### src/rtl/acc_mem_pkg.sv
// -----------------------------------------------------------------------------
// acc_mem_pkg
// Shared types and default widths for the accelerator memory arbiter.
//   arb_state_t   : arbiter FSM states
//   DEF_*         : default port widths used as parameter defaults
//   LAT_CNT_W     : width of the read-latency down-counter (latency 1..7)
// -----------------------------------------------------------------------------
package acc_mem_pkg;

    localparam int DEF_ADDR_W    = 16;
    localparam int DEF_RD_DATA_W = 512;
    localparam int DEF_WR_DATA_W = 32;
    localparam int LAT_CNT_W     = 3;

    typedef enum logic [1:0] {
        ST_IDLE    = 2'd0,
        ST_RD_WAIT = 2'd1,
        ST_RD_RESP = 2'd2,
        ST_WR_RESP = 2'd3
    } arb_state_t;

endpackage

### src/rtl/rr_picker.sv
// -----------------------------------------------------------------------------
// rr_picker
// Combinational round-robin selector: returns the first requesting index at or
// after ptr_i, wrapping around.
//   req_i         : request vector
//   ptr_i         : index with highest priority this cycle
//   grant_valid_o : at least one request present
//   grant_oh_o    : one-hot grant
//   grant_idx_o   : encoded grant index
// -----------------------------------------------------------------------------
module rr_picker #(
    parameter int N     = 2,
    parameter int IDX_W = 1
) (
    input  logic [N-1:0]     req_i,
    input  logic [IDX_W-1:0] ptr_i,
    output logic             grant_valid_o,
    output logic [N-1:0]     grant_oh_o,
    output logic [IDX_W-1:0] grant_idx_o
);

    logic [IDX_W:0]   sum;
    logic [IDX_W-1:0] idx;

    always_comb begin
        grant_valid_o = 1'b0;
        grant_oh_o    = '0;
        grant_idx_o   = '0;
        sum           = '0;
        idx           = '0;
        for (int k = 0; k < N; k++) begin
            // One extra bit so ptr+k can be wrapped without overflow.
            sum = {1'b0, ptr_i} + (IDX_W+1)'(k);
            if (sum >= (IDX_W+1)'(N)) begin
                sum = sum - (IDX_W+1)'(N);
            end
            idx = sum[IDX_W-1:0];
            if (!grant_valid_o && req_i[idx]) begin
                grant_valid_o   = 1'b1;
                grant_idx_o     = idx;
                grant_oh_o[idx] = 1'b1;
            end
        end
    end

endmodule

### src/rtl/acc_mem_arbiter.sv
// -----------------------------------------------------------------------------
// acc_mem_arbiter
// Shares the accelerator-side data-memory port between NUM_ACC accelerators.
// The CPU always wins: accelerator accesses are issued only in IDLE cycles with
// cpu_busy low. Requesters are served round-robin, one transaction at a time.
//   clk, rst_n          : clock, synchronous active-low reset
//   cpu_busy            : CPU owns the memory port this cycle
//   acc_rd_en/_addr     : per-accelerator read request (level) and address
//   acc_wr_en/_addr/_data : per-accelerator write request, address, data
//   acc_rd_valid        : one-cycle read completion pulse per accelerator
//   acc_rd_data         : last captured read line, shared by all accelerators
//   acc_wr_done         : one-cycle write completion pulse per accelerator
//   mem_en/_we/_addr/_wdata : memory request, driven only in the grant cycle
//   mem_rdata           : read line, MEM_RD_LATENCY cycles after mem_en
// -----------------------------------------------------------------------------
module acc_mem_arbiter
    import acc_mem_pkg::*;
#(
    parameter int NUM_ACC        = 2,
    parameter int ADDR_W         = DEF_ADDR_W,
    parameter int RD_DATA_W      = DEF_RD_DATA_W,
    parameter int WR_DATA_W      = DEF_WR_DATA_W,
    parameter int MEM_RD_LATENCY = 1
) (
    input  logic                           clk,
    input  logic                           rst_n,
    input  logic                           cpu_busy,
    input  logic [NUM_ACC-1:0]             acc_rd_en,
    input  logic [NUM_ACC*ADDR_W-1:0]      acc_rd_addr,
    input  logic [NUM_ACC-1:0]             acc_wr_en,
    input  logic [NUM_ACC*ADDR_W-1:0]      acc_wr_addr,
    input  logic [NUM_ACC*WR_DATA_W-1:0]   acc_wr_data,
    output logic [NUM_ACC-1:0]             acc_rd_valid,
    output logic [RD_DATA_W-1:0]           acc_rd_data,
    output logic [NUM_ACC-1:0]             acc_wr_done,
    output logic                           mem_en,
    output logic                           mem_we,
    output logic [ADDR_W-1:0]              mem_addr,
    output logic [WR_DATA_W-1:0]           mem_wdata,
    input  logic [RD_DATA_W-1:0]           mem_rdata
);

    localparam int IDX_W = (NUM_ACC > 1) ? $clog2(NUM_ACC) : 1;
    localparam logic [LAT_CNT_W-1:0] LAT_LOAD = LAT_CNT_W'(MEM_RD_LATENCY - 1);

    arb_state_t             state_q;
    logic [IDX_W-1:0]       rr_ptr_q;
    logic [IDX_W-1:0]       gnt_q;
    logic [LAT_CNT_W-1:0]   cnt_q;
    logic [NUM_ACC-1:0]     rd_valid_q;
    logic [NUM_ACC-1:0]     wr_done_q;
    logic [RD_DATA_W-1:0]   rd_data_q;

    logic [NUM_ACC-1:0]     pend;
    logic [NUM_ACC-1:0]     grant_oh;
    logic [NUM_ACC-1:0]     gnt_oh_q;
    logic [IDX_W-1:0]       grant_idx;
    logic [IDX_W-1:0]       rr_ptr_d;
    logic                   grant_vld;
    logic                   issue;
    logic                   sel_rd;

    assign pend = acc_rd_en | acc_wr_en;

    rr_picker #(
        .N     (NUM_ACC),
        .IDX_W (IDX_W)
    ) u_pick (
        .req_i         (pend),
        .ptr_i         (rr_ptr_q),
        .grant_valid_o (grant_vld),
        .grant_oh_o    (grant_oh),
        .grant_idx_o   (grant_idx)
    );

    // Gated by rst_n so nothing reaches memory while reset is held.
    assign issue    = rst_n && (state_q == ST_IDLE) && !cpu_busy && grant_vld;
    // A grantee asking for both is served as a read; its write waits.
    assign sel_rd   = acc_rd_en[grant_idx];
    assign rr_ptr_d = (grant_idx == IDX_W'(NUM_ACC - 1)) ? '0 : grant_idx + IDX_W'(1);
    assign gnt_oh_q = NUM_ACC'(1) << gnt_q;

    always_comb begin
        mem_en    = 1'b0;
        mem_we    = 1'b0;
        mem_addr  = '0;
        mem_wdata = '0;
        if (issue) begin
            mem_en = 1'b1;
            if (sel_rd) begin
                mem_addr = acc_rd_addr[grant_idx*ADDR_W +: ADDR_W];
            end else begin
                mem_we    = 1'b1;
                mem_addr  = acc_wr_addr[grant_idx*ADDR_W +: ADDR_W];
                mem_wdata = acc_wr_data[grant_idx*WR_DATA_W +: WR_DATA_W];
            end
        end
    end

    always_ff @(posedge clk) begin
        if (!rst_n) begin
            state_q    <= ST_IDLE;
            rr_ptr_q   <= '0;
            gnt_q      <= '0;
            cnt_q      <= '0;
            rd_valid_q <= '0;
            wr_done_q  <= '0;
            rd_data_q  <= '0;
        end else begin
            rd_valid_q <= '0;
            wr_done_q  <= '0;
            case (state_q)
                ST_IDLE: begin
                    if (issue) begin
                        gnt_q    <= grant_idx;
                        rr_ptr_q <= rr_ptr_d;
                        if (sel_rd) begin
                            cnt_q   <= LAT_LOAD;
                            state_q <= ST_RD_WAIT;
                        end else begin
                            wr_done_q <= grant_oh;
                            state_q   <= ST_WR_RESP;
                        end
                    end
                end
                ST_RD_WAIT: begin
                    // cnt_q == 0 marks the cycle the line is on mem_rdata.
                    if (cnt_q == '0) begin
                        rd_data_q  <= mem_rdata;
                        rd_valid_q <= gnt_oh_q;
                        state_q    <= ST_RD_RESP;
                    end else begin
                        cnt_q <= cnt_q - LAT_CNT_W'(1);
                    end
                end
                ST_RD_RESP: state_q <= ST_IDLE;
                ST_WR_RESP: state_q <= ST_IDLE;
                default:    state_q <= ST_IDLE;
            endcase
        end
    end

    assign acc_rd_valid = rd_valid_q;
    assign acc_wr_done  = wr_done_q;
    assign acc_rd_data  = rd_data_q;

endmodule

### config.mk
export PLATFORM = ihp-sg13g2
export DESIGN_NAME = acc_mem_arbiter
export DESIGN_NICKNAME = d
export VERILOG_FILES = /design/src/rtl/acc_mem_pkg.sv /design/src/rtl/rr_picker.sv /design/src/rtl/acc_mem_arbiter.sv
export SDC_FILE = /design/constraint.sdc
export NUM_CORES = 1
export LEC_CHECK = 0
export BUFFER_PORTS_ARGS = -buffer_cell sg13g2_buf_1
export CAP_MARGIN = 25
export CORE_ASPECT_RATIO = 0.5
export CORE_MARGIN = 35
export CORE_UTILIZATION = 40
export DETAILED_ROUTE_END_ITERATION = 10
export GPL_TIMING_DRIVEN = 1
export PLACE_DENSITY = 0.75
export SETUP_SLACK_MARGIN = 0.4
export SYNTH_ARGS = -nofsm -noshare
export SYNTH_HDL_FRONTEND = slang
export SYNTH_SLANG_ARGS = --single-unit
### constraint.sdc
create_clock -name clk -period 1.54 [get_ports clk]
set_input_delay 0.308 -clock clk [delete_from_list [all_inputs] [get_ports clk]]
set_output_delay 0.308 -clock clk [all_outputs]
set_load 0.05 [all_outputs]
==> results of run 1 <==
sequential cells by signal (all words and copies together), names as in the netlist:
register	flops
acc_rd_data	512
cnt_q	3
acc_rd_valid	2
acc_wr_done	2
state_q	2
gnt_q	1
rr_ptr_q	1
cell families (layout without fill, tap and decap cells):
group / after synthesis / in the layout / share of synthesized area (%)
buf+inv: 151 / 1675 / 6.46
mux: 528 / 528 / 21.5
flops: 523 / 523 / 57.4
simple gates: 627 / 627 / 12.5
other cells: 1 / 528 / 0.0163
compound gates: 95 / 95 / 2.10
what timing repair did:
action | 4_1_cts | 5_1_grt
setup buffers | 21 | 68
pin swaps | 19 | 9
resized for setup | 214 | 243
setup endpoints to repair | 697 | 850
layout by cell type, fill, tap and decap left out:
| cell | netlist | final |
|---|---|---|
| a21o_1 | 18 | 1 |
| a21o_2 | 0 | 17 |
| a21oi_1 | 52 | 4 |
| a21oi_2 | 1 | 49 |
| a221oi_1 | 1 | 1 |
| and2_1 | 516 | 513 |
| and2_2 | 0 | 3 |
| antennanp | 0 | 5 |
| buf_1 | 57 | 1317 |
| buf_16 | 26 | 236 |
| buf_2 | 14 | 13 |
| buf_4 | 6 | 21 |
| buf_8 | 45 | 85 |
| dfrbpq_1 | 523 | 518 |
| dfrbpq_2 | 0 | 5 |
| inv_1 | 3 | 2 |
| inv_8 | 0 | 1 |
| mux2_1 | 528 | 528 |
| nand2_1 | 69 | 67 |
| nand2_2 | 1 | 3 |
| nand2b_1 | 2 | 2 |
| nand2b_2 | 1 | 1 |
| nand3_1 | 16 | 16 |
| nand3b_1 | 1 | 1 |
| nor2_1 | 6 | 6 |
| nor2_2 | 2 | 2 |
| nor2b_1 | 4 | 4 |
| nor2b_2 | 2 | 2 |
| nor3_1 | 2 | 2 |
| nor3_2 | 1 | 1 |
| nor4_1 | 2 | 1 |
| nor4_2 | 1 | 2 |
| o21ai_1 | 23 | 23 |
| or2_1 | 1 | 1 |
| tiehi | 1 | 523 |
how the worst min path moves through the flow:
stage                   from               to  slack (ns)  cells past startpoint
finish              cpu_busy   acc_wr_done[0]        0.18                      2
global placement       gnt_q  acc_rd_valid[0]        0.24                      1
CTS                 cpu_busy   acc_wr_done[0]        0.13                      2
global route        cpu_busy   acc_wr_done[0]        0.15                      2
detailed placement     gnt_q  acc_rd_valid[0]        0.25                      1
floorplan              gnt_q  acc_rd_valid[0]        0.23                      1
metrics by stage:
stage / setup TNS, ns / setup slack [ns]
after floorplan: 0 / 0.0918
after global placement: -4.55 / -0.171
after global routing: -15.67 / -0.375
final: -9.06 / -0.249
after CTS: -10.52 / -0.269
after detailed placement: -7.76 / -0.180
power groups by stage:
stage | combinational, uW | sequential, uW | clock [uW]
finish | 4320 | 19100 | 13800
global route | 4510 | 19200 | 14300
CTS | 3800 | 19100 | 13800
detailed placement | 3520 | 19300 | 0
global placement | 3490 | 19300 | 0
floorplan | 1610 | 19900 | 0
layout make-up:
cell class,instances,area (um2),area share [%]
repair buffers,1574,18200,26.6
diodes,5,27.2,0.0397
multi-input cells,1250,16400,24.0
flip-flops and latches,523,25600,37.4
inverters,3,29.0,0.0423
tie cells,523,3800,5.53
clock buffers,98,4450,6.48
critical path, delay by kind of cell (launching register included):
| kind | cells | cell delay, ns |
|---|---|---|
| AOI/OAI and AO/OA | 2 | 0.25 |
| and+or+nand+nor | 2 | 0.26 |
| DFF | 1 | 0.18 |
| buffers and inverters | 4 | 0.46 |
per-layer routing:
| metal | vias to the layer above | GRT usage [%] | part of all wire, % |
|---|---|---|---|
| Metal3 | 1154 | 25.1 | 45 |
| Metal4 | 173 | 0.412 | 5.0 |
| Metal5 | - | 0.0564 | 0.76 |
| Metal1 | 10500 | - | - |
| Metal2 | 10800 | 34.4 | 49 |
==> run_results.csv, run 1 <==
group,metric,value,unit
finish,syn_to_final_growth,53.7,%
cts,ctsHoldBuffers,0,
logic_synthesis,yosysTopAreaCellShare,57.4,%
cts,path_clk_slew,0.02,ns
timing,fin_worst_skew,0.00784,ns
place,portBuffers,1212,
timing,slew_headroom,85.2,%
place,dp.cells,3784,
drt,wl_metal3,91500,um
power_and_ir_drop,pwr-share-seq,51.3,%
drt,via_per_inst,5.68,
setup_path,crit_chain,"nand2b_2 -> nor4_2 -> buf_1 -> o21ai_1 -> buf_8 -> buf_16 -> a21oi_2 -> buf_8",
logic_synthesis,yosysWarnings,1,
grt,grt-ovfl-total,0,
cts,clk_latency,0.32,ns
setup_path,cp-startpoint,"state_q[1]",
setup_path,end_kind,"output pin",
floorplanning,io_pins,1213,
place,gp_congestion,0.664,
grt,antenna_found_initial,61,
power_and_ir_drop,power.density,543,nW/um2
cts,cts_root_buf,"buf_16",
power_and_ir_drop,ir_drop,13900,uV
grt,grt_max_degree,17,
grt,grt_usage,14.8,%
setup_path,crit_type,"flop to output pin",
logic_synthesis,postSynthAreaPerCell,23.2,um2
drt,metal2_length,100000,um
logic_synthesis,synthTopCellsByCount,"mux2_1, dfrbpq_1, and2_1, nand2_1, buf_1",
floorplanning,fp-row-count,61,
timing,setup_ws,-0.249,ns
power_and_ir_drop,sw_frac_of_total,19.1,%
logic_synthesis,seq_area_frac_synth,57.4,%
logic_synthesis,synth_largest_area_cell,"dfrbpq_1",
setup_path,critical_path.most_common_cell,"buf_8",
power_and_ir_drop,power.internal,30200,uW
drt,dr.pass1.iters,7,
floorplanning,tap-cell-count,0,
setup_path,r2r_end,"acc_rd_data[134]",
logic_synthesis,synthFlopType,"dfrbpq_1",
run_status,violations,"max-fanout violations, negative setup slack",
floorplanning,die_w,542,um
place,dp_hpwl,177000,um
setup_path,critPathCapture,"mem_wdata[24]",
timing,hold_viol_final,0,
setup_path,required,1.23,ns
floorplanning,fp.dieArea,166000,um2
finish,final_nets,4605,
finish,final_util,63.0,%
setup_path,max_stage_delay,0.18,ns
drt,wl_per_cell,51.2,um
logic_synthesis,synthTopCellsByArea,"dfrbpq_1, mux2_1, and2_1, buf_16, buf_8",
drt,wl_metal4,10200,um
setup_path,cp_max_fo,7,
power_and_ir_drop,leakagePower,3.19,uW
timing,timing.fmax,559,MHz
logic_synthesis,ys_types,30,
power_and_ir_drop,p_comb_share,11.6,%
power_and_ir_drop,total_power,37300,uW
cts,htree_levels,4,
hold_path,hp-class,"primary input to flop",
setup_path,rr_worst_depth,11,
logic_synthesis,syn_inst,1925,
grt,grt_pass1_wl,250000,um
logic_synthesis,yosys_register_bits,523,
timing,timing.final.crit_share,116,%
finish,fillerInstances,5061,
setup_path,timing.rr.start,"state_q[0]",
setup_path,start_kind,"flop",
cts,clkSinkCount,523,
drt,wl,203000,um
floorplanning,core-area,109000,um2
timing,fanout_violations,1,
timing,fin_crit,1.79,ns
setup_path,cp_slowest_cell,"dfrbpq_2",
timing,rsz0062_at_grt,"yes",
logic_synthesis,synth.cell_area,44600,um2
finish,layout-drive-gt1-share,11.1,%
drt,route.antenna.remaining_nets,0,
power_and_ir_drop,clock_power_share,37.1,%
timing,setup_viol,49,
logic_synthesis,synth.most_common_cell,"mux2_1",
floorplanning,initial_utilization,41.0,%
grt,grt_pass1_vias,21800,
run_status,status,"finished, violations left",
finish,fin_area,68600,um2
job,drv_cap,0,
cts,numCtsBuffers,83,
setup_path,r2r_slack,0.09,ns
timing,holdWs,0.181,ns
power_and_ir_drop,p_switching,7100,uW
timing,worstMarginPinSlew,0.370,ns
drt,drtIter0Drc,2210,
place,place_area,58100,um2
setup_path,crit_arrival,1.48,ns
finish,final_cell_count_no_fill,3976,
cts,cts_tree,"built",
floorplanning,dieHeight,306,um
timing,drv_slew,0,
drt,vias,22600,
drt,drc,0,
cts,cts_buffer_depth,3,
(Power assumes the default switching activity.)
==> inputs of run 2 (changes only) <==
--- a/config.mk
+++ b/config.mk
@@ -12,8 +12,9 @@
 export CORE_UTILIZATION = 40
 export DETAILED_ROUTE_END_ITERATION = 10
 export GPL_TIMING_DRIVEN = 1
-export PLACE_DENSITY = 0.75
+export PLACE_DENSITY = 0.74
 export SETUP_SLACK_MARGIN = 0.4
 export SYNTH_ARGS = -nofsm -noshare
 export SYNTH_HDL_FRONTEND = slang
+export SYNTH_HIERARCHICAL = 1
 export SYNTH_SLANG_ARGS = --single-unit
==> run_results.csv, run 2 <==
group,metric,value,unit
floorplanning,fp.dieArea,182000,um2
cts,cts_buffer_depth,3,
finish,mostFrequentLayoutCell,"buf_1",
hold_path,hold_path_depth,3,
grt,grt-ovfl-total,0,
place,dp_slack,-0.262,ns
job,drv_cap,0,
timing,setup_viol,53,
timing,worstMarginPinSlew,0.393,ns
power_and_ir_drop,total_power,37600,uW
place,dp_hpwl,192000,um
setup_path,timing.rr.start,"cnt_q[0]",
logic_synthesis,synth.cell_area,50000,um2
timing,hold_viol_final,0,
drt,vias,28700,
timing,setup_ws,-0.286,ns
setup_path,start_kind,"primary input",
setup_path,r2r_slack,0.21,ns
logic_synthesis,syn_inst,2547,
logic_synthesis,seq_area_frac_synth,51.3,%
setup_path,cp_slowest_cell,"or4_1",
logic_synthesis,yosysTopAreaCellShare,51.3,%
power_and_ir_drop,leakagePower,3.79,uW
grt,grt_pass1_vias,27600,
logic_synthesis,synthTopCellsByCount,"dfrbpq_1, o21ai_1, a21oi_2, nand2_2, a21oi_1",
timing,fanout_violations,1,
timing,drv_slew,0,
cts,clk_latency,0.33,ns
floorplanning,die_w,570,um
setup_path,end_kind,"flop",
logic_synthesis,ys_types,30,
place,place_area,63300,um2
place,portBuffers,1212,
floorplanning,dieHeight,320,um
drt,drc,0,
timing,fin_worst_skew,0.00849,ns
finish,multiInputGateArea,19800,um2
hold_path,min_to,"acc_rd_data[385]",
drt,route.antenna.remaining_nets,0,
logic_synthesis,synth_largest_area_cell,"dfrbpq_1",
run_status,status,"finished, violations left",
drt,wl,222000,um
timing,timing.fmax,548,MHz
floorplanning,core-area,123000,um2
logic_synthesis,postSynthAreaPerCell,19.6,um2
run_status,violations,"max-fanout violations, negative setup slack",
setup_path,crit_arrival,2.03,ns
floorplanning,initial_utilization,40.7,%
grt,grt_usage,14.8,%
grt,antenna_found_initial,11,
setup_path,crit_chain,"buf_2 -> or2_1 -> or2_1 -> nand3b_1 -> buf_1 -> buf_1 -> buf_1 -> buf_1 -> buf_1 -> buf_1 -> buf_1 -> buf_1 -> buf_1 -> buf_1 -> buf_1 -> buf_1 -> buf_1 -> buf_1 -> buf_1 -> and2_2 -> or4_1 -> a21oi_2",
drt,wl_metal3,86700,um
finish,syn_to_final_growth,44.3,%
timing,timing.final.crit_share,119,%
cts,path_clk_slew,0.03,ns
drt,metal2_length,118000,um
grt,grt_max_degree,17,
logic_synthesis,yosys_register_bits,523,
hold_path,worstHoldStart,"mem_rdata[385]",
timing,rsz0062_at_grt,"yes",
finish,layout-drive-gt1-share,32.2,%
place,gp_congestion,0.703,
finish,final_nets,5268,
finish,final_cell_mix,"buf_1, tiehi, dfrbpq_1, o21ai_1, a21oi_2",
timing,slew_headroom,84.3,%
finish,fin_area,72100,um2
cts,htree_levels,4,
setup_path,cp-startpoint,"acc_wr_en[0]",
drt,drtIter0Drc,3121,
setup_path,crit_type,"primary input to flop",
logic_synthesis,yosysWarnings,4,
finish,seq_area,25600,um2
drt,dr.pass1.iters,5,
drt,wl_per_cell,47.8,um
timing,fin_crit,1.83,ns
finish,largest_reg_flops,512,
setup_path,required,1.75,ns
grt,grt_pass1_wl,285000,um
finish,fillerInstances,6257,
cts,numCtsBuffers,83,
floorplanning,io_pins,1213,
cts,clkSinkCount,523,
hold_path,hp-class,"primary input to flop",
cts,ctsHoldBuffers,0,
floorplanning,tap-cell-count,0,
setup_path,rr_worst_depth,10,
power_and_ir_drop,ir_drop,16900,uV
drt,via_per_inst,6.19,
logic_synthesis,synthTopCellsByArea,"dfrbpq_1, a21oi_2, nand2_2, o21ai_1, buf_16",
cts,cts_tree,"built",
logic_synthesis,synth.most_common_cell,"dfrbpq_1",
drt,wl_metal4,15600,um
floorplanning,fp-row-count,65,
setup_path,r2r_end,"acc_rd_data[288]",
logic_synthesis,synthFlopType,"dfrbpq_1",
timing,holdWs,0.136,ns
setup_path,max_stage_delay,0.21,ns
cts,cts_root_buf,"buf_16",
setup_path,cp_max_fo,6,
setup_path,critical_path.most_common_cell,"buf_1",
power_and_ir_drop,power.density,522,nW/um2
## run 2: power by group
| group | internal, uW | total, uW | switching, uW |
|---|---|---|---|
| Sequential | 19000 | 19200 | 189 |
| Combinational | 1610 | 4550 | 2940 |
| Clock | 9230 | 13800 | 4610 |
## run 2: cell type report
type                    count  share of cell area, %
diodes                      6                 0.0453
clock buffers              98                   6.17
inverters                   7                 0.0755
multi-input cells        1755                   27.5
flip-flops and latches    523                   35.6
tie cells                 523                   5.27
repair buffers           1728                   25.4
## run 2: kinds of logic after synthesis
logic type	Yosys count	share of synthesized area (%)
other	1	0.0145
muxes	33	1.20
xor gates and xnor gates	1	0.0291
buffers and inverters	268	9.70
DFF	523	51.3
AOI/OAI and AO/OA	1082	24.8
and+or+nand+nor	639	13.0
## run 2: critical path, delay by kind of cell
| family | cells | cell delay (ns) |
|---|---|---|
| AO/OA/AOI/OAI | 1 | 0.07 |
| AND/OR/NAND/NOR | 5 | 0.61 |
| buffers and inverters | 16 | 1.04 |
## run 2: repair_timing
action	in CTS	in global routing
setup endpoints to repair	1039	1081
gates resized for setup	272	231
setup buffers	35	10
pin swaps	140	151
## run 2: routing by layer
layer	global-route usage [%]	vias to the layer above	part of all wire [%]
Metal1	-	12800	-
Metal2	38.2	14100	53
Metal3	21.4	1723	39
Metal4	1.07	85	7.0
Metal5	0.276	-	0.73
## run 2: worst max path at each step
| stage | endpoint | slack, ns |
|---|---|---|
| floorplan | mem_wdata[10] | -0.18 |
| global placement | mem_addr[3] | -0.25 |
| detailed placement | mem_addr[3] | -0.26 |
| CTS | mem_wdata[8] | -0.23 |
| global route | mem_wdata[16] | -0.31 |
| finish | cnt_q[0] | -0.29 |
## run 2: per-stage QoR
step | std cells | utilization, % | TNS (ns)
final | 4640 | 58.7 | -8.32
after global routing | 4639 | 58.7 | -13.75
after CTS | 4624 | 57.1 | -9.11
after detailed placement | 4491 | 51.6 | -12.02
after global placement | 4487 | 51.6 | -10.38
after floorplan | 3069 | - | -6.02
==> inputs of run 3 (changes only) <==
--- a/config.mk
+++ b/config.mk
@@ -12,6 +12,7 @@
 export CORE_UTILIZATION = 40
 export DETAILED_ROUTE_END_ITERATION = 10
 export GPL_TIMING_DRIVEN = 1
+export MAX_ROUTING_LAYER = Metal4
 export PLACE_DENSITY = 0.74
 export SETUP_SLACK_MARGIN = 0.4
 export SYNTH_ARGS = -nofsm -noshare
==> run_results.csv, run 3 (synthesis gave the netlist of run 2 again) <==
group,metric,value,unit
job,drv_cap,0,
cts,cts_root_buf,"buf_16",
place,portBuffers,1212,
place,gp_congestion,0.845,
power_and_ir_drop,power.density,495,nW/um2
drt,drtIter0Drc,3062,
cts,htree_levels,4,
setup_path,r2r_end,"acc_rd_data[173]",
power_and_ir_drop,p_comb_share,13.8,%
setup_path,start_kind,"primary input",
drt,via_per_inst,6.25,
timing,fin_crit,1.78,ns
timing,setup_viol,53,
setup_path,timing.rr.start,"state_q[0]",
setup_path,crit_type,"primary input to flop",
cts,path_clk_slew,0.03,ns
floorplanning,fp.dieArea,182000,um2
setup_path,end_kind,"flop",
drt,metal2_length,123000,um
finish,layout-drive-gt1-share,35.1,%
timing,worstMarginPinSlew,0.372,ns
drt,wl_metal4,17000,um
floorplanning,initial_utilization,40.7,%
drt,vias,29700,
run_status,status,"finished, violations left",
setup_path,critPathCapture,"cnt_q[0]",
power_and_ir_drop,leakagePower,3.65,uW
drt,route.antenna.remaining_nets,0,
place,dp_hpwl,193000,um
drt,wl_metal3,89500,um
cts,clkSinkCount,523,
setup_path,cp_max_fo,6,
timing,fanout_violations,1,
power_and_ir_drop,sw_frac_of_total,20.8,%
setup_path,required,1.75,ns
floorplanning,core-area,123000,um2
floorplanning,tap-cell-count,0,
power_and_ir_drop,ir_drop,10900,uV
floorplanning,dieHeight,320,um
cts,numCtsBuffers,83,
timing,setup_ws,-0.243,ns
timing,fin_worst_skew,0.0180,ns
finish,final_cell_mix,"buf_1, a21oi_2, tiehi, o21ai_1, dfrbpq_1",
grt,grt_pass1_wl,294000,um
cts,cts_tree,"built",
power_and_ir_drop,pwr-share-seq,49.9,%
power_and_ir_drop,total_power,38500,uW
drt,wl,230000,um
finish,syn_to_final_growth,55.4,%
setup_path,cp-startpoint,"acc_wr_en[1]",
grt,grt_max_degree,17,
grt,antenna_found_initial,2,
grt,grt_usage,20.9,%
cts,clk_latency,0.35,ns
floorplanning,fp-row-count,65,
timing,drv_slew,0,
setup_path,r2r_slack,0.18,ns
floorplanning,io_pins,1213,
drt,dr.pass1.iters,5,
hold_path,hp-class,"primary input to flop",
finish,fillerInstances,5653,
power_and_ir_drop,power.internal,30400,uW
power_and_ir_drop,p_switching,8010,uW
finish,final_util,63.2,%
grt,grt_pass1_vias,28300,
drt,drc,0,
finish,mostFrequentLayoutCell,"buf_1",
timing,slew_headroom,85.1,%
run_status,violations,"max-fanout violations, negative setup slack",
setup_path,rr_worst_depth,11,
grt,grt-ovfl-total,0,
timing,hold_viol_final,0,
finish,final_nets,5389,
timing,timing.fmax,561,MHz
setup_path,crit_arrival,1.99,ns
finish,largest_reg_flops,512,
floorplanning,die_w,570,um
cts,cts_buffer_depth,3,
timing,rsz0062_at_grt,"yes",
drt,wl_per_cell,48.3,um
power_and_ir_drop,clock_power_share,36.3,%
timing,timing.final.crit_share,116,%
[run 3: worst min path at each step]
stage	start	end	slack, ns	depth (start not counted)
floorplan	gnt_q	acc_rd_valid[0]	0.25	1
detailed placement	cnt_q[2]	cnt_q[2]	0.27	2
CTS	mem_rdata[313]	acc_rd_data[313]	0.03	3
finish	mem_rdata[318]	acc_rd_data[318]	0.12	3
global placement	cnt_q[2]	cnt_q[2]	0.27	2
global route	mem_rdata[351]	acc_rd_data[351]	0.002	3
[run 3: final cells by class]
type,count,area [um2],share of cell area [%]
Tie cell,523,3800,4.89
Antenna cell,2,10.9,0.0140
Clock buffer,98,4450,5.73
Timing Repair Buffer,1849,23600,30.4
Inverter,7,54.4,0.0701
Multi-Input combinational cell,1755,20100,25.9
Sequential cell,523,25600,33.0
[run 3: critical path: stages]
cell	delay, ns
buf_2	0.06
or2_1	0.08
or2_1	0.08
nand3b_1	0.12
buf_1	0.10
buf_1	0.07
buf_1	0.07
buf_1	0.06
buf_1	0.06
buf_1	0.06
buf_1	0.06
buf_1	0.06
buf_1	0.06
buf_1	0.06
buf_1	0.06
buf_1	0.06
buf_1	0.06
buf_2	0.07
and2_2	0.12
or4_1	0.23
a21oi_2	0.08
[run 3: power groups by stage]
| stage | Clock (uW) | Sequential [uW] | Combinational (uW) |
|---|---|---|---|
| floorplan | 0 | 20000 | 1860 |
| finish | 13900 | 19200 | 5310 |
| global route | 14400 | 19200 | 5540 |
| detailed placement | 0 | 19300 | 3980 |
| global placement | 0 | 19300 | 3940 |
| CTS | 13900 | 19200 | 4670 |
[run 3: stage by stage]
| step | area (um2) | setup TNS (ns) | setup WS, ns | hold slack, ns | std cells |
|---|---|---|---|---|---|
| finish | 77600 | -7.37 | -0.243 | 0.124 | 4757 |
| global route | 77600 | -16.37 | -0.368 | 0.00180 | 4757 |
| CTS | 73500 | -10.44 | -0.254 | 0.0283 | 4681 |
| detailed placement | 63600 | -10.69 | -0.272 | 0.274 | 4501 |
| global placement | 63500 | -8.38 | -0.206 | 0.271 | 4497 |
| floorplan | 54200 | -6.02 | -0.175 | 0.252 | 3069 |
[run 3: metal layers]
layer / global-route usage, % / part of all wire (%)
Metal2: 39.8 / 54
Metal3: 22.0 / 39
Metal4: 0.785 / 7.4
Metal5: - / 0
[run 3: what timing repair did]
action / CTS / global route
gates resized for setup: 497 / 343
hold buffers: 0 / 4
setup endpoints to repair: 1008 / 1074
hold endpoints to repair: 0 / 4
pin swaps: 221 / 201
setup buffers: 82 / 70
